### config.mk
export PLATFORM = asap7
export DESIGN_NAME = cdb_arbiter
export DESIGN_NICKNAME = d
export VERILOG_FILES = /design/src/rtl/cdb_arbiter.sv
export SDC_FILE = /design/constraint.sdc
export NUM_CORES = 1
export LEC_CHECK = 0
export BUFFER_PORTS_ARGS = -buffer_cell BUFx2_ASAP7_75t_R
export CORE_MARGIN = 2
export CORE_UTILIZATION = 35
export CORNER = BC
export CTS_CLUSTER_SIZE = 25
export DETAILED_ROUTE_END_ITERATION = 7
export PLACE_DENSITY = 0.67
export RECOVER_POWER = 100
export SKIP_LAST_GASP = 1
export SYNTH_ARGS = -nofsm -noshare
export SYNTH_HDL_FRONTEND = slang
export SYNTH_SLANG_ARGS = --single-unit
export TNS_END_PERCENT = 50
### constraint.sdc
# times in ps, capacitances in fF
create_clock -name clk -period 400 [get_ports clk]
set_input_delay 80 -clock clk [delete_from_list [all_inputs] [get_ports clk]]
set_output_delay 80 -clock clk [all_outputs]
set_load 1 [all_outputs]
### src/rtl/cdb_arbiter.sv
// cdb_arbiter: arbitrates three result producers (alu, lsb, br) onto one
// registered common data bus with a single output slot.
// Arbitration policy is chosen by the macro CDB_ROUND_ROBIN_EN:
//   defined   -> round-robin starting from rr_ptr
//   undefined -> fixed priority br > lsb > alu (no rr_ptr)
//
// state    | meaning
// ---------+--------------------------------------------
// ST_EMPTY | no broadcast held, cdb_valid_out = 0
// ST_FULL  | broadcast held on cdb outputs, cdb_valid_out = 1

module cdb_arbiter #(
  parameter int TAG_W  = 4,
  parameter int WORD_W = 32
) (
  input  logic              clk,
  input  logic              rst,
  input  logic              clear_in,
  input  logic              stall_in,
  input  logic              alu_valid_in,
  input  logic              lsb_valid_in,
  input  logic              br_valid_in,
  input  logic [TAG_W-1:0]  alu_tag_in,
  input  logic [TAG_W-1:0]  lsb_tag_in,
  input  logic [TAG_W-1:0]  br_tag_in,
  input  logic [WORD_W-1:0] alu_data_in,
  input  logic [WORD_W-1:0] lsb_data_in,
  input  logic [WORD_W-1:0] br_data_in,
  output logic              alu_ready_out,
  output logic              lsb_ready_out,
  output logic              br_ready_out,
  output logic              cdb_valid_out,
  output logic [TAG_W-1:0]  cdb_tag_out,
  output logic [WORD_W-1:0] cdb_data_out,
  output logic [1:0]        cdb_src_out
);

  localparam logic [1:0] SRC_ALU = 2'd0;
  localparam logic [1:0] SRC_LSB = 2'd1;
  localparam logic [1:0] SRC_BR  = 2'd2;

  typedef enum logic {ST_EMPTY = 1'b0, ST_FULL = 1'b1} state_e;

  state_e            state_q, state_d;
  logic [TAG_W-1:0]  tag_q, tag_d;
  logic [WORD_W-1:0] data_q, data_d;
  logic [1:0]        src_q, src_d;

  logic              can_accept;
  logic              gnt_en;
  logic              gnt_any;
  logic [1:0]        gnt_idx;

`ifdef CDB_ROUND_ROBIN_EN
  logic [1:0]        rr_q, rr_d;
`endif

  // The slot takes a new result when empty or when the held one leaves this cycle.
  assign can_accept = (state_q == ST_EMPTY) || !stall_in;
  assign gnt_en     = can_accept && !rst && !clear_in;

  // Choose the winning requester among those with a valid result.
  always_comb begin
    gnt_any = 1'b0;
    gnt_idx = SRC_ALU;
    if (gnt_en) begin
`ifdef CDB_ROUND_ROBIN_EN
      case (rr_q)
        SRC_LSB: begin
          if (lsb_valid_in)      begin gnt_any = 1'b1; gnt_idx = SRC_LSB; end
          else if (br_valid_in)  begin gnt_any = 1'b1; gnt_idx = SRC_BR;  end
          else if (alu_valid_in) begin gnt_any = 1'b1; gnt_idx = SRC_ALU; end
        end
        SRC_BR: begin
          if (br_valid_in)       begin gnt_any = 1'b1; gnt_idx = SRC_BR;  end
          else if (alu_valid_in) begin gnt_any = 1'b1; gnt_idx = SRC_ALU; end
          else if (lsb_valid_in) begin gnt_any = 1'b1; gnt_idx = SRC_LSB; end
        end
        default: begin
          if (alu_valid_in)      begin gnt_any = 1'b1; gnt_idx = SRC_ALU; end
          else if (lsb_valid_in) begin gnt_any = 1'b1; gnt_idx = SRC_LSB; end
          else if (br_valid_in)  begin gnt_any = 1'b1; gnt_idx = SRC_BR;  end
        end
      endcase
`else
      if (br_valid_in)       begin gnt_any = 1'b1; gnt_idx = SRC_BR;  end
      else if (lsb_valid_in) begin gnt_any = 1'b1; gnt_idx = SRC_LSB; end
      else if (alu_valid_in) begin gnt_any = 1'b1; gnt_idx = SRC_ALU; end
`endif
    end
  end

  assign alu_ready_out = gnt_any && (gnt_idx == SRC_ALU);
  assign lsb_ready_out = gnt_any && (gnt_idx == SRC_LSB);
  assign br_ready_out  = gnt_any && (gnt_idx == SRC_BR);

  // Slot next state: clear wins, then a transfer, then draining when not stalled.
  always_comb begin
    state_d = state_q;
    tag_d   = tag_q;
    data_d  = data_q;
    src_d   = src_q;
    if (clear_in) begin
      state_d = ST_EMPTY;
    end else if (gnt_any) begin
      state_d = ST_FULL;
      src_d   = gnt_idx;
      case (gnt_idx)
        SRC_LSB: begin tag_d = lsb_tag_in; data_d = lsb_data_in; end
        SRC_BR:  begin tag_d = br_tag_in;  data_d = br_data_in;  end
        default: begin tag_d = alu_tag_in; data_d = alu_data_in; end
      endcase
    end else if ((state_q == ST_FULL) && !stall_in) begin
      state_d = ST_EMPTY;
    end
  end

`ifdef CDB_ROUND_ROBIN_EN
  // Pointer advances past the winner only when a transfer actually happens.
  always_comb begin
    rr_d = rr_q;
    if (gnt_any) begin
      rr_d = (gnt_idx == SRC_BR) ? SRC_ALU : (gnt_idx + 2'd1);
    end
  end

  // Round-robin pointer register.
  always_ff @(posedge clk) begin
    if (rst) begin
      rr_q <= SRC_ALU;
    end else begin
      rr_q <= rr_d;
    end
  end
`endif

  // Output slot register.
  always_ff @(posedge clk) begin
    if (rst) begin
      state_q <= ST_EMPTY;
      tag_q   <= '0;
      data_q  <= '0;
      src_q   <= SRC_ALU;
    end else begin
      state_q <= state_d;
      tag_q   <= tag_d;
      data_q  <= data_d;
      src_q   <= src_d;
    end
  end

  assign cdb_valid_out = (state_q == ST_FULL);
  assign cdb_tag_out   = tag_q;
  assign cdb_data_out  = data_q;
  assign cdb_src_out   = src_q;

endmodule

### asap7_excerpts/config.mk
# Some lines of asap7/config.mk
# A value set with ?= is a default, which the design's own settings replace.
export DONT_USE_CELLS          = *x1p*_ASAP7* *xp*_ASAP7*
export DONT_USE_CELLS          += SDF* ICG*
export IO_PLACER_H             ?= M4
export IO_PLACER_V             ?= M5
export MIN_ROUTING_LAYER       ?= M2
export MIN_CLK_ROUTING_LAYER   ?= M4
export MAX_ROUTING_LAYER       ?= M7
### asap7_excerpts/tech.lef
# Some lines of asap7/lef/asap7_tech_1x_201209.lef
LAYER M1
  TYPE ROUTING ;
  DIRECTION VERTICAL ;
  PITCH 0.036 ;
  WIDTH 0.018 ;
END M1
LAYER M2
  TYPE ROUTING ;
  DIRECTION HORIZONTAL ;
  WIDTH 0.018 ;
  PITCH 0.045 0.036 ;
END M2
LAYER M3
  TYPE ROUTING ;
  DIRECTION VERTICAL ;
  PITCH 0.036 ;
  WIDTH 0.018 ;
END M3
LAYER M4
  TYPE ROUTING ;
  DIRECTION HORIZONTAL ;
  PITCH 0.048 ;
  WIDTH 0.024 ;
END M4
LAYER M5
  TYPE ROUTING ;
  DIRECTION VERTICAL ;
  PITCH 0.048 ;
  WIDTH 0.024 ;
END M5
LAYER M6
  TYPE ROUTING ;
  DIRECTION HORIZONTAL ;
  PITCH 0.064 ;
  WIDTH 0.032 ;
END M6
LAYER M7
  TYPE ROUTING ;
  DIRECTION VERTICAL ;
  PITCH 0.064 ;
  WIDTH 0.032 ;
  TYPE ROUTING ;
  DIRECTION VERTICAL ;
END M7
# Some lines of asap7/lef/asap7sc7p5t_28_R_1x_220121a.lef
SITE asap7sc7p5t
  CLASS CORE ;
  SIZE 0.054 BY 0.270 ;
END asap7sc7p5t
### asap7_excerpts/setRC.tcl
# Some lines of asap7/setRC.tcl
# kohm/um and fF/um, for estimates until the routed wires are extracted.
set_layer_rc -layer M2 -resistance 4.62311E-02 -capacitance 1.84542E-01
set_layer_rc -layer M3 -resistance 3.63251E-02 -capacitance 1.53955E-01
set_layer_rc -layer M4 -resistance 2.03083E-02 -capacitance 1.89434E-01
set_layer_rc -layer M5 -resistance 1.93005E-02 -capacitance 1.71593E-01
set_layer_rc -layer M6 -resistance 1.18619E-02 -capacitance 1.76146E-01
set_layer_rc -layer M7 -resistance 1.25311E-02 -capacitance 1.47030E-01
set_wire_rc -signal -resistance 3.23151E-02 -capacitance 1.73323E-01
set_wire_rc -clock -resistance 5.13971E-02 -capacitance 1.44549E-01
### asap7_excerpts/cells.lib
/* Parts of the Liberty data used for synthesis and timing (excerpt, values as in the source).
   Cells: for some kinds of gate, the type with the most instances after synthesis of the first run.
   Some cells of the worst setup path after synthesis of the first run are included. Delay tables
   are given for some arcs of that path, cut to the rows and columns near its slews and loads. Where
   several tables fit an arc's edges, the slowest sets its delay; tables that set no delay on this
   path are left out. Units and nominal conditions, the same in each file, are given once.
   Everything else is left out. */
/* asap7/lib/NLDM/asap7sc7p5t_AO_RVT_FF_nldm_211120.lib.gz */
library (asap7sc7p5t_AO_RVT_FF_nldm_211120) {
  delay_model : table_lookup;
  capacitive_load_unit (1,ff);
  leakage_power_unit : "1pW";
  time_unit : "1ps";
  voltage_unit : "1V";
  nom_temperature : 0;
  nom_voltage : 0.77;
  operating_conditions (PVT_0P77V_0C) {
    process : 1;
    temperature : 0;
    voltage : 0.77;
  }
  lu_table_template (delay_template_7x7_x1) {
    variable_1 : input_net_transition;
    variable_2 : total_output_net_capacitance;
  }
  cell (AO221x1_ASAP7_75t_R) {
    area : 0.1458;
    pin (Y) {
      direction : output;
      function : "(A1 * A2) + (B1 * B2) + (C)";
      timing () {
        related_pin : "C";
        timing_sense : positive_unate;
        timing_type : combinational;
        when : "(A1 * !A2 * B1 * !B2)";
        cell_fall (delay_template_7x7_x1) {
          index_1 ("5, 10, 20");
          index_2 ("0.72, 1.44");
          values ( \
            "20.9785, 23.5442", \
            "22.1031, 24.6781", \
            "24.3661, 26.9338" \
          );
        }
      }
    }
    pin (A1) {
      direction : input;
      capacitance : 0.524398;
    }
    pin (A2) {
      direction : input;
      capacitance : 0.490212;
    }
    pin (B1) {
      direction : input;
      capacitance : 0.570435;
    }
    pin (B2) {
      direction : input;
      capacitance : 0.537586;
    }
    pin (C) {
      direction : input;
      capacitance : 0.534412;
    }
  }
}
/* asap7/lib/NLDM/asap7sc7p5t_INVBUF_RVT_FF_nldm_220122.lib.gz */
library (asap7sc7p5t_INVBUF_RVT_FF_nldm_211120) {
  lu_table_template (delay_template_7x7_x1) {
    variable_1 : input_net_transition;
    variable_2 : total_output_net_capacitance;
  }
  cell (BUFx3_ASAP7_75t_R) {
    area : 0.08748;
    pin (Y) {
      direction : output;
      function : "A";
      timing () {
        related_pin : "A";
        timing_sense : positive_unate;
        timing_type : combinational;
        cell_fall (delay_template_7x7_x1) {
          index_1 ("5, 10");
          index_2 ("2.88, 5.76, 11.52");
          values ( \
            "13.7857, 16.5021, 21.2998", \
            "15.4008, 18.1104, 22.91" \
          );
        }
      }
    }
    pin (A) {
      direction : input;
      capacitance : 0.693513;
    }
  }
  cell (INVx1_ASAP7_75t_R) {
    area : 0.04374;
    leakage_power () {
      value : 32.6162;
    }
    pin (Y) {
      direction : output;
      function : "!A";
    }
    pin (A) {
      direction : input;
      capacitance : 0.683716;
    }
  }
}
/* asap7/lib/NLDM/asap7sc7p5t_OA_RVT_FF_nldm_211120.lib.gz */
library (asap7sc7p5t_OA_RVT_FF_nldm_211120) {
  cell (OA21x2_ASAP7_75t_R) {
    area : 0.10206;
    leakage_power () {
      value : 118.393;
    }
    pin (Y) {
      direction : output;
      function : "(A1 * B) + (A2 * B)";
    }
    pin (A1) {
      direction : input;
      capacitance : 0.618357;
    }
    pin (A2) {
      direction : input;
      capacitance : 0.64849;
    }
    pin (B) {
      direction : input;
      capacitance : 0.636321;
    }
  }
}
/* asap7/lib/NLDM/asap7sc7p5t_SIMPLE_RVT_FF_nldm_211120.lib.gz */
library (asap7sc7p5t_SIMPLE_RVT_FF_nldm_250407) {
  lu_table_template (delay_template_7x7) {
    variable_1 : input_net_transition;
    variable_2 : total_output_net_capacitance;
  }
  cell (AND3x1_ASAP7_75t_R) {
    area : 0.08748;
    pin (Y) {
      direction : output;
      function : "(A * B * C)";
      timing () {
        related_pin : "C";
        timing_sense : positive_unate;
        timing_type : combinational;
        cell_fall (delay_template_7x7) {
          index_1 ("5, 10, 20");
          index_2 ("0.72, 1.44, 2.88");
          values ( \
            "11.4215, 13.3751, 16.9057", \
            "13.1027, 15.0537, 18.5917", \
            "15.9746, 17.9579, 21.5274" \
          );
        }
      }
    }
    pin (A) {
      direction : input;
      capacitance : 0.653322;
    }
    pin (B) {
      direction : input;
      capacitance : 0.612447;
    }
    pin (C) {
      direction : input;
      capacitance : 0.645417;
    }
  }
  cell (OR2x2_ASAP7_75t_R) {
    area : 0.08748;
    pin (Y) {
      direction : output;
      function : "(A) + (B)";
      timing () {
        related_pin : "A";
        timing_sense : positive_unate;
        timing_type : combinational;
        cell_fall (delay_template_7x7) {
          index_1 ("5, 10, 20");
          index_2 ("1.44, 2.88");
          values ( \
            "16.6202, 19.0773", \
            "17.8061, 20.2612", \
            "20.041, 22.4971" \
          );
        }
      }
    }
    pin (A) {
      direction : input;
      capacitance : 0.574119;
    }
    pin (B) {
      direction : input;
      capacitance : 0.572042;
    }
  }
}
/* asap7/lib/NLDM/asap7sc7p5t_SEQ_RVT_FF_nldm_220123.lib */
library (asap7sc7p5t_SEQ_RVT_FF_nldm_220123) {
  cell (DFFHQNx1_ASAP7_75t_R) {
    area : 0.2916;
    leakage_power () {
      value : 150.698;
    }
    pin (QN) {
      direction : output;
      function : "IQN";
    }
    pin (CLK) {
      direction : input;
      capacitance : 0.52201;
    }
    pin (D) {
      direction : input;
      capacitance : 0.62135;
    }
    ff (IQN,IQNN) {
      clocked_on : "CLK";
      next_state : "!D";
    }
  }
}
# Cells and area after synthesis of the first run, for the excerpt's cell types
# synth_cell_usage
cell_type	n	area_um2
OA21x2	112	11.431
INVx1	43	1.881
DFFHQNx1	39	11.372
BUFx3	2	0.175
AO221x1	1	0.146
AND3x1	1	0.087
OR2x2	1	0.087
types not in the excerpt (10)	71	7.727
total	270	32.907

# Slew, load and delay along the worst setup path after synthesis of the first run
# Ideal clock, no wire load.
# synth_path_start
path_kind	input port to output port
port_arrival_ps	80.0
# synth_arcs
cell_type	arc	edge_in_out	in_slew_ps	load_fF	arc_delay_ps
OR2x2	A -> Y	fall -> fall	0.0	1.44	15.4
AO221x1	C -> Y	fall -> fall	8.0	0.69	21.6
BUFx3	A -> Y	fall -> fall	8.7	8.39	19.9
BUFx6f	A -> Y	fall -> fall	17.0	6.30	17.4
AND3x1	C -> Y	fall -> fall	9.0	1.00	13.5
# synth_path_end
t_arrival_ps	167.8
required_time_ps	320.0
setup_slack_ps	152.2

==> key figures, run 1 <==
Run status
  – Outcome: finished clean

Synthesis
  – Area of the mapped netlist: 32.9 µm²
  – Post-synthesis adder-cell area fraction: 0%
  – Synth cell types: 17
  – Cells after Synth: 270
  – Post-Syn Nets: 385
  – Ranking of synthesized cells by area: OA21x2 35%, DFFHQNx1 35%, AO32x1 13%
  – Sequential fraction of the synthesis area: 34.6%
  – Compound-Gate Fraction of Synth Area: 49.4%
  – Main combinational cell family by area after synthesis: compound AO/OA/AOI/OAI gates
  – Simple logic cell fraction of the synthesized area: around 2.6%
  – Top cell type's share of synthesized area: 34.7%
  – Xor/xnor cell area share of the yosys netlist: 0%
  – Synth Register Bits: 39
  – Synth warn: 1
  – Post-Syn Area per Cell: 0.122 µm²
  – Area leader, netlist: OA21x2

Die
  – Boundary pin count: approximately 160
  – Die Y: 13.7 µm
  – Core footprint: 90.8 µm²
  – Initial core utilization: a little over a third
  – Die Wd: roughly 14 µm
  – Die footprint: 188 µm²
  – Row count: 35

Power
  – Clk pwr share: about a fifth
  – Internal: 0.240 mW
  – Static leakage: roughly 28 nW
  – Power Dens Cells: 7420 mW/mm²
  – Sw Ratio: 27.0%
  – Combinational share of power: 31.2%
  – Worst vdd ir: 1.74 mV
  – Switching pwr: about 0.089 mW
  – Register share of total power: 49.0%
  – Total power: 0.329 mW

Critical path
  – Critical Path Fanout Max: 38
  – Startpoint Class: primary input
  – CP Class: in2out
  – R2R Setup Slk: 206 ps
  – WP data arrival: 199 ps
  – Data required time of the critical path: 320 ps
  – Crit path capture type: output pin

Final layout
  – # diodes: 0
  – Commonest cells after routing, fill and taps aside: 163 x BUFx2, 112 x OA21x2, 44 x INVx1
  – Final nets: between 500 and 600
  – Share of layout cells above drive strength 1: 69.4%
  – Leading cell type in the layout, fill and taps excluded: BUFx2
  – Area Growth Syn to Fin: 34.7%

Global routing
  – Total congestion overflow: 0
  – GRT Util Overall: 6.65%
  – First-pass GRT wire length: around 1600 µm
  – Vias in the first global route: a little over 3000
  – Largest net degree at the start of global routing: 40

STA
  – Hold_ws: 53.4 ps
  – Crit path time final: 279 ps
  – Least-Margin Pin Slew: 115 ps
  – Slew Limit Fails: 0
  – Fmax achieved: around 3.6 GHz
  – Setup Skew: 3.14 ps
  – Unrepaired setup endpoints after global routing: false
  – Rel. slew slack: approximately 64%
  – Setup TNS: 0 ps
  – # setup viols final: 0
  – Count of final hold-check violations: 0
  – Final Cycle Share: between 60% and 70%

Route
  – DRT antenna net count: 0
  – WL M3: 481 µm
  – Final WL: 1100 µm
  – DR vias/cell: approximately 6.8
  – DRC viols: 0
  – Routed len/inst: 2.31 µm
  – DRT M2 WL: 384 µm
  – Iter 0 DRT Violations: 66
  – DR vias: 3251
  – M4 Routed Length: ~110 µm
  – DR pass1 iterations: 2

Clocking
  – Postcts setup bufs: 0
  – CTS sink count: 39
  – CTS Buf Count: 5
  – Reg clk slew, reported paths: 24 ps
  – Clock tree buffer depth: 2
  – Hold_buf cts: 0
  – Post-CTS Resized: 0
  – H-tree levels: 2
  – Root Buffer: BUFx2
  – Worst skew pair latency: 38 ps
  – TritonCTS clock tree: built

Placed design
  – Final Wtd Congestion: 0.538
  – Input/output buffers: 156
  – Hpwl dp: 833 µm

Hold path
  – Min-delay worst type: reg2reg

Run
  – Max Cap Violations: 0
Yosys cell counts:
cell / instances
OA21x2: 112
INVx1: 43
DFFHQNx1: 39
AO32x1: 36
BUFx2: 16
BUFx6f: 8
AND2x2: 3
BUFx3: 2
NOR2x1: 2
OA211x2: 2
AND3x1: 1
AO211x2: 1
AO221x1: 1
INVx2: 1
NOR2x2: 1
OR2x2: 1
OR3x1: 1
area by class of cell:
| cell class | count | area (µm²) |
|---|---|---|
| Timing Repair Buffer | 158 | 11.5 |
| Inverter | 44 | 1.92 |
| Sequential cell | 39 | 11.4 |
| Clock buffer | 6 | 0.437 |
| Fill cell | 530 | 46.5 |
| Tap cell | 70 | 2.04 |
| Multi-Input combinational cell | 161 | 17.0 |
power by group through the flow:
stage	clock network (mW)	registers (mW)	logic [mW]
4_1_cts	0.0682	0.161	0.103
3_5_place_dp	0	0.167	0.103
6_report	0.0653	0.161	0.102
5_1_grt	0.0717	0.162	0.107
2_1_floorplan	0	0.167	0.0666
3_3_place_gp	0	0.167	0.102
worst max-delay path: stages:
cell and delay [ps]:
BUFx2 14, NOR2x1 13, OA21x2 49, AND3x1 27
BUFx2 14
stage by stage:
step	cells	setup slack (ps)	cell area, µm²	utilization [%]
6_report	478	121	44.3	48.8
5_1_grt	478	117	44.3	48.8
4_1_cts	478	122	44.4	48.9
3_5_place_dp	472	123	44.0	48.4
3_3_place_gp	472	125	44.0	48.4
2_1_floorplan	270	152	32.9	-
logic make-up after synthesis:
group	after synthesis
flops	39
simple gates	9
buf+inv	70
compound gates	152
routing by layer:
| layer | vias up | share of wire, % | global-route usage (%) |
|---|---|---|---|
| M5 | 0 | 11 | 4.91 |
| M3 | 264 | 44 | 12.3 |
| M1 | 1246 | - | - |
| M4 | 115 | 10 | 3.01 |
| M7 | - | 0 | 0 |
| M2 | 1626 | 35 | 12.7 |
| M6 | 0 | 0 | 0 |
state kept, by name (all words and copies together) (netlist names):
register	count
cdb_data_out	32
cdb_src_out	2
cdb_tag_out	4
cdb_valid_out	1
worst paths after layout:
| kind | start | to | cells past startpoint |
|---|---|---|---|
| worst min-delay path | cdb_src_out[1] | cdb_src_out[1] | 2 |
| worst max-delay path | rst | alu_ready_out | 5 |
| worst max register to register | cdb_valid_out | cdb_data_out[14] | 4 |
| worst min register to register | cdb_src_out[1] | cdb_src_out[1] | 2 |
Note: power is estimated with default switching activity, not from simulation.
==> run 2: changes to the inputs <==
--- a/config.mk
+++ b/config.mk
@@ -5,13 +5,13 @@
 export SDC_FILE = /design/constraint.sdc
 export NUM_CORES = 1
 export LEC_CHECK = 0
+export ABC_AREA = 1
 export BUFFER_PORTS_ARGS = -buffer_cell BUFx2_ASAP7_75t_R
 export CORE_MARGIN = 2
 export CORE_UTILIZATION = 35
 export CORNER = BC
 export CTS_CLUSTER_SIZE = 25
 export DETAILED_ROUTE_END_ITERATION = 7
-export PLACE_DENSITY = 0.67
 export RECOVER_POWER = 100
 export SKIP_LAST_GASP = 1
 export SYNTH_ARGS = -nofsm -noshare
==> constraint.sdc (replaced) <==
# times in ps, capacitances in fF
create_clock -name clk -period 250 [get_ports clk]
set_input_delay 50 -clock clk [delete_from_list [all_inputs] [get_ports clk]]
set_output_delay 50 -clock clk [all_outputs]
set_load 1 [all_outputs]
==> key figures, run 2 <==
Global routing
  – Total congestion overflow: 0 (unchanged)
  – Largest net degree at the start of global routing: 37 (-7.5%)
  – GRT Util Overall: 6.02% (-0.64 points)
  – Vias in the first global route: 3741 (+20%)
  – First-pass GRT wire length: 1910 µm (+16%)

STA
  – Count of final hold-check violations: 0 (unchanged)
  – Worst setup margin: 31.3 ps (-89.5 ps)
  – Rel. slew slack: 55.8% (-8.3 points)
  – Setup TNS: 0 ps (unchanged)
  – Hold_ws: 20.0 ps (-33.3 ps)
  – Unrepaired setup endpoints after global routing: false
  – Setup Skew: 2.27 ps (-0.866 ps)
  – Slew Limit Fails: 0 (unchanged)
  – Final Cycle Share: 87.5%
  – Fmax achieved: 4.57 GHz
  – Crit path time final: 219 ps
  – Least-Margin Pin Slew: 141 ps (+26.5 ps)
  – # setup viols final: 0 (unchanged)

Clocking
  – Root Buffer: BUFx4
  – H-tree levels: 2 (unchanged)
  – Reg clk slew, reported paths: 18 ps (-7 ps)
  – Clock tree buffer depth: 2 (unchanged)
  – TritonCTS clock tree: built
  – CTS sink count: 39 (unchanged)
  – Postcts setup bufs: 0 (unchanged)
  – CTS Buf Count: 5 (unchanged)
  – Worst skew pair latency: 42 ps (+4 ps)
  – Hold_buf cts: 0 (unchanged)
  – Post-CTS Resized: 0 (unchanged)

Synthesis
  – Post-Syn Area per Cell: 0.118 µm² (-3.5%)
  – Synth warn: 1 (unchanged)
  – Area leader, netlist: NOR2x1
  – Synth Register Bits: 39 (unchanged)
  – Synth cell types: 16 (-1)
  – Post-synth ARST share: 0% (unchanged)
  – Ranking of synthesized cells by area: NOR2x1 26%, NAND3x1 23%, DFFHQNx1 23%
  – Most frequent cells after synthesis: 150 x NOR2x1, 73 x NAND3x1, 46 x INVx1, 40 x NAND2x1, 39 x DFFHQNx1
  – Post-Syn Nets: 539 (+40%)
  – Top cell type's share of synthesized area: 26.3% (-8.4 points)
  – Sequential fraction of the synthesis area: 22.8% (-12 points)
  – Area of the mapped netlist: 49.9 µm² (+52%)
  – Top_reg_cell synth: DFFHQNx1
  – Most frequent cell after synthesis: NOR2x1
  – Cells after Synth: 424 (+57%)

Final layout
  – # diodes: 0 (unchanged)
  – Fillers: 764 (+44%)
  – Area Growth Syn to Fin: 27.6%
  – Leading cell type in the layout, fill and taps excluded: BUFx2
  – Commonest cells after routing, fill and taps aside: 159 x BUFx2, 149 x NOR2x1, 73 x NAND3x1
  – Final design utilization: 46.2% (-2.7 points)
  – Register Area: 11.4 µm² (unchanged)
  – Final nets: 687 (+31%)
  – Max reg flops: 32 (unchanged)
  – Share of layout cells above drive strength 1: 32.1% (-37 points)
  – Multi-input combinational cell area: 33.5 µm² (+97%)
  – Cell area after layout: 63.7 µm² (+44%)

Power
  – Power Dens Cells: 11300 mW/mm² (+52%)
  – Switching pwr: 0.228 mW (+160%)
  – Static leakage: 37.6 nW (+35%)
  – Sw Ratio: 31.8% (+4.8 points)
  – Worst vdd ir: 3.60 mV (+110%)
  – Combinational share of power: 33.6% (+2.4 points)
  – Register share of total power: 37.0% (-12 points)
  – Clk pwr share: 29.4% (+9.6 points)
  – Internal: 0.489 mW (+100%)

Placed design
  – Final Wtd Congestion: 0.549 (+2.1%)
  – Placed Area: 62.6 µm² (+42%)
  – Hpwl dp: 1050 µm (+26%)
  – Place WS: 30.4 ps (-92.2 ps)
  – Input/output buffers: 156 (unchanged)

Route
  – Iter 0 DRT Violations: 38 (-42%)
  – Final WL: 1270 µm (+15%)
  – DRC viols: 0 (unchanged)
  – Max Used Layer: M5
  – DR pass1 iterations: 4 (+2)
  – M4 Routed Length: 154 µm (+39%)
  – DRT antenna net count: 0 (unchanged)
  – DR vias: 3731 (+15%)
  – DR vias/cell: 5.66 (-17%)
  – WL M3: 534 µm (+11%)
  – Routed len/inst: 1.92 µm (-17%)
  – DRT M2 WL: 433 µm (+13%)

Die
  – Row count: 43 (+23%)
  – Boundary pin count: 157 (unchanged)
  – Initial core utilization: 36.2% (-0.055 points)
  – Die Y: 15.9 µm (+16%)
  – Core footprint: 138 µm² (+52%)
  – Die Wd: 15.9 µm (+16%)
  – Die footprint: 254 µm² (+35%)

Critical path
  – Critical Path Fanout Max: 26 (-32%)
  – Critical Path Max Stage Delay: 54 ps (+4 ps)
  – Data required time of the critical path: 283 ps (-37 ps)
  – Crit path capture type: register
  – Number of buffers and inverters on the critical path: 1 (-1)
  – CP top delay family: simple AND/OR/NAND/NOR gates
  – Worst r2r path cells: 7 (+3)
  – Startpoint Class: register
  – WP data arrival: 252 ps (+53 ps)
  – WP depth: 7 (+2)
  – CP Cell Sequence: NOR2x1 > NOR2x1 > OAI21x1 > NAND2x2 > BUFx2 > OAI21x1 > NOR2x1
  – Slowest CP cell: BUFx2
  – Top cell by count, worst path: NOR2x1
  – CP Class: reg2reg

Hold path
  – Min-delay worst type: in2reg
  – Worst hold path depth: 2 (unchanged)

Run status
  – Outcome: finished clean

Run
  – Max Cap Violations: 0 (unchanged)
-- run 2: cell types whose count changed in the layout (fill, tap and decap cells not counted), moves of 9 or more --
cell     previous run  this run
NAND3x1             0        73
NOR2x1              3       149
BUFx3               1        10
NAND2x1             0        40
OA21x2            112         1
OAI21x1             0        37
AO32x1             36         0
-- run 2: worst paths after layout --
path                                       start          endpoint  slack (ps)
worst max-delay path               cdb_valid_out    cdb_tag_out[0]          31
worst min-delay path                         rst    cdb_src_out[1]          20
worst max register to register     cdb_valid_out    cdb_tag_out[0]          31
worst min register to register  cdb_data_out[30]  cdb_data_out[30]          47
-- run 2: worst register-to-register path: cells and delay by family (launching register included) --
family / cells / stage delay, ps
DFF: 1 / 42
buffers and inverters: 1 / 54
and+or+nand+nor: 4 / 69
AOI/OAI and AO/OA: 2 / 46
-- run 2: metal layers --
metal | vias to the layer above | GRT usage [%]
M2 | 1819 | 11.0
M5 | 0 | 3.97
M4 | 100 | 3.49
M7 | - | 0
M3 | 206 | 11.3
M1 | 1606 | -
M6 | 0 | 0
-- run 2: cell families after synthesis --
kind of cell	after synthesis	synth area share [%]
AO/OA/AOI/OAI	41	9.67
buffers and inverters	78	10.1
flip-flops	39	22.8
AND/OR/NAND/NOR	266	57.4
-- run 2: power groups by stage --
| stage | clock, mW | sequential, mW | combinational (mW) |
|---|---|---|---|
| floorplan | 0 | 0.274 | 0.162 |
| global placement | 0 | 0.274 | 0.243 |
| detailed placement | 0 | 0.274 | 0.245 |
| CTS | 0.216 | 0.266 | 0.246 |
| global route | 0.222 | 0.266 | 0.255 |
| finish | 0.211 | 0.266 | 0.241 |
-- run 2: final cells by class --
type | instances | area share [%]
multi-input cells | 307 | 52.7
repair buffers | 172 | 20.3
flip-flops and latches | 39 | 17.9
well taps | 86 | 3.94
inverters | 47 | 3.34
clock buffers | 8 | 1.90
-- run 2: stage by stage --
step | instances | total power, mW
after floorplan | 424 | 0.436
after global placement | 651 | 0.517
after global routing | 659 | 0.742
after CTS | 659 | 0.727
final | 659 | 0.717
after detailed placement | 651 | 0.519
==> run 3: changes to the inputs <==
==> constraint.sdc (replaced) <==
# times in ps, capacitances in fF
create_clock -name clk -period 210 [get_ports clk]
set_input_delay 42 -clock clk [delete_from_list [all_inputs] [get_ports clk]]
set_output_delay 42 -clock clk [all_outputs]
set_load 10 [all_outputs]
==> key figures, run 3 (synthesis results as in run 2) <==
Critical path
  – Data required time of the critical path: 168 ps (-115 ps)
  – Number of buffers and inverters on the critical path: 2 (+1)
  – Critical Path Max Stage Delay: 45 ps (-9 ps)
  – Crit path from: cdb_valid_out
  – WP data arrival: 161 ps (-91 ps)
  – Startpoint Class: register
  – Critical Path Fanout Max: 3 (-88%)
  – Slowest CP cell: DFFHQNx1
  – Worst r2r src: cdb_valid_out
  – CP Class: reg2out
  – CP Cell Sequence: INVx2 > NAND2x2 > AND3x1 > BUFx2
  – CP top delay family: flip-flops
  – Crit path capture type: output pin

STA
  – Hold_ws: 11.7 ps (-8.38 ps)
  – Fmax achieved: 4.93 GHz
  – Count of final hold-check violations: 0 (unchanged)
  – Rel. slew slack: 57.2% (+1.4 points)
  – Least-Margin Pin Slew: 137 ps (-4.56 ps)
  – Setup TNS: 0 ps (unchanged)
  – Unrepaired setup endpoints after global routing: true
  – Setup Skew: 2.03 ps (-0.240 ps)
  – Slew Limit Fails: 0 (unchanged)
  – # setup viols final: 0 (unchanged)
  – Final Cycle Share: between 90% and 100%
  – Worst setup margin: 7.28 ps (-24.0 ps)
  – Crit path time final: 203 ps

Final layout
  – Area Growth Syn to Fin: 31.3%
  – Cell area after layout: 65.5 µm² (+2.9%)
  – Final design utilization: 47.5% (+1.3 points)
  – Leading cell type in the layout, fill and taps excluded: BUFx2
  – Commonest cells after routing, fill and taps aside: 159 x BUFx2, 147 x NOR2x1, 73 x NAND3x1
  – Register Area: 11.4 µm² (unchanged)
  – Fillers: 762 (-0.26%)
  – # diodes: 0 (unchanged)
  – Max reg flops: 32 (unchanged)
  – Multi-input combinational cell area: 33.7 µm² (+0.35%)
  – Final nets: 701 (+2.0%)
  – Share of layout cells above drive strength 1: 34.2% (+2.1 points)

Power
  – Internal: 0.544 mW (+11%)
  – Static leakage: 39.6 nW (+5.4%)
  – Register share of total power: 35.2% (-1.8 points)
  – Combinational share of power: 42.1% (+8.5 points)
  – Power Dens Cells: 13700 mW/mm² (+22%)
  – Sw Ratio: 39.5% (+7.6 points)
  – Worst vdd ir: 4.34 mV (+21%)
  – Switching pwr: 0.355 mW (+55%)
  – Clk pwr share: 22.7% (-6.7 points)

Route
  – DRT M2 WL: 418 µm (-3.5%)
  – Routed len/inst: 1.93 µm (+0.24%)
  – DR vias/cell: 5.77 (+2.0%)
  – DR pass1 iterations: 2 (-2)
  – DR vias: 3886 (+4.2%)
  – DRT antenna net count: 0 (unchanged)
  – M4 Routed Length: 169 µm (+9.7%)
  – DRC viols: 0 (unchanged)
  – Iter 0 DRT Violations: 25 (-34%)
  – Final WL: 1300 µm (+2.4%)
  – WL M3: 572 µm (+7.1%)

Die
  – Die Y: 15.9 µm (unchanged)
  – Die Wd: 15.9 µm (unchanged)
  – Row count: 43 (unchanged)
  – Initial core utilization: 36.2% (unchanged)
  – Boundary pin count: 157 (unchanged)
  – Die footprint: 254 µm² (unchanged)
  – Core footprint: 138 µm² (unchanged)

Run
  – Max Cap Violations: 0 (unchanged)

Global routing
  – Global Route M4 Usage: 3.67% (+0.17 points)
  – Vias in the first global route: 3830 (+2.4%)
  – GRT busiest layer: M3
  – Total congestion overflow: 0 (unchanged)
  – GRT Util Overall: 6.09% (+0.074 points)
  – First-pass GRT wire length: 1940 µm (+1.7%)
  – M3 usage: 12.0% (+0.76 points)
  – M2 GRT Util: 10.8% (-0.25 points)
  – Largest net degree at the start of global routing: 37 (unchanged)

Hold path
  – Min-delay worst type: in2reg
  – Hold_sp: rst

Clocking
  – CTS Buf Count: 5 (unchanged)
  – H-tree levels: 2 (unchanged)
  – Worst skew pair latency: 42 ps (about the same)
  – TritonCTS clock tree: built
  – Root Buffer: BUFx4
  – Clock tree buffer depth: 2 (unchanged)
  – CTS sink count: 39 (unchanged)
  – Reg clk slew, reported paths: 18 ps (about the same)

Placed design
  – Place WS: 9.98 ps (-20.4 ps)
  – Input/output buffers: 156 (unchanged)
  – Placed Area: 64.2 µm² (+2.6%)
  – Final Wtd Congestion: 0.543 (-1.3%)
  – Hpwl dp: 1100 µm (+4.4%)

Run status
  – Outcome: finished clean
run 3: cell types whose count changed in the layout (fill, tap and decap cells not counted), sizes merged:
cell	change
INV	+1
BUF	+13
run 3: power groups by stage:
stage / clock (mW) / sequential [mW] / combinational, mW
detailed placement: 0 / 0.327 / 0.382
finish: 0.204 / 0.316 / 0.379
floorplan: 0 / 0.326 / 0.270
global route: 0.215 / 0.317 / 0.394
global placement: 0 / 0.326 / 0.380
CTS: 0.209 / 0.316 / 0.385
run 3: path summary, 6_finish.rpt:
kind,endpoint,slack (ps),cells after the start
hold reg to reg,cdb_data_out[28],47,3
hold / removal,cdb_src_out[0],12,2
setup reg to reg,cdb_data_out[29],10,8
setup / recovery,lsb_ready_out,7,4
run 3: layer usage:
layer	share of wire (%)	up-vias
M2	32	1922
M6	0	0
M7	0	-
M5	10	0
M1	-	1634
M3	44	232
M4	13	98
run 3: stage by stage:
stage	cells	power [mW]
finish	673	0.899
global placement	660	0.706
floorplan	424	0.596
detailed placement	660	0.708
global route	673	0.927
CTS	671	0.910
run 3: cell type report:
class	count	share of cell area, %
multi-input cells	307	51.4
repair buffers	186	22.7
flip-flops and latches	39	17.4
well taps	86	3.83
inverters	47	3.27
clock buffers	7	1.31
clock inverters	1	0.111
run 3: what timing repair did:
item / CTS / global route
setup endpoints to repair: 1 / 1
gates cloned: 0 / 0
resized for setup: 4 / 0
hold buffers: 0 / 0
setup buffers: 3 / 3
pin swaps: 3 / 3
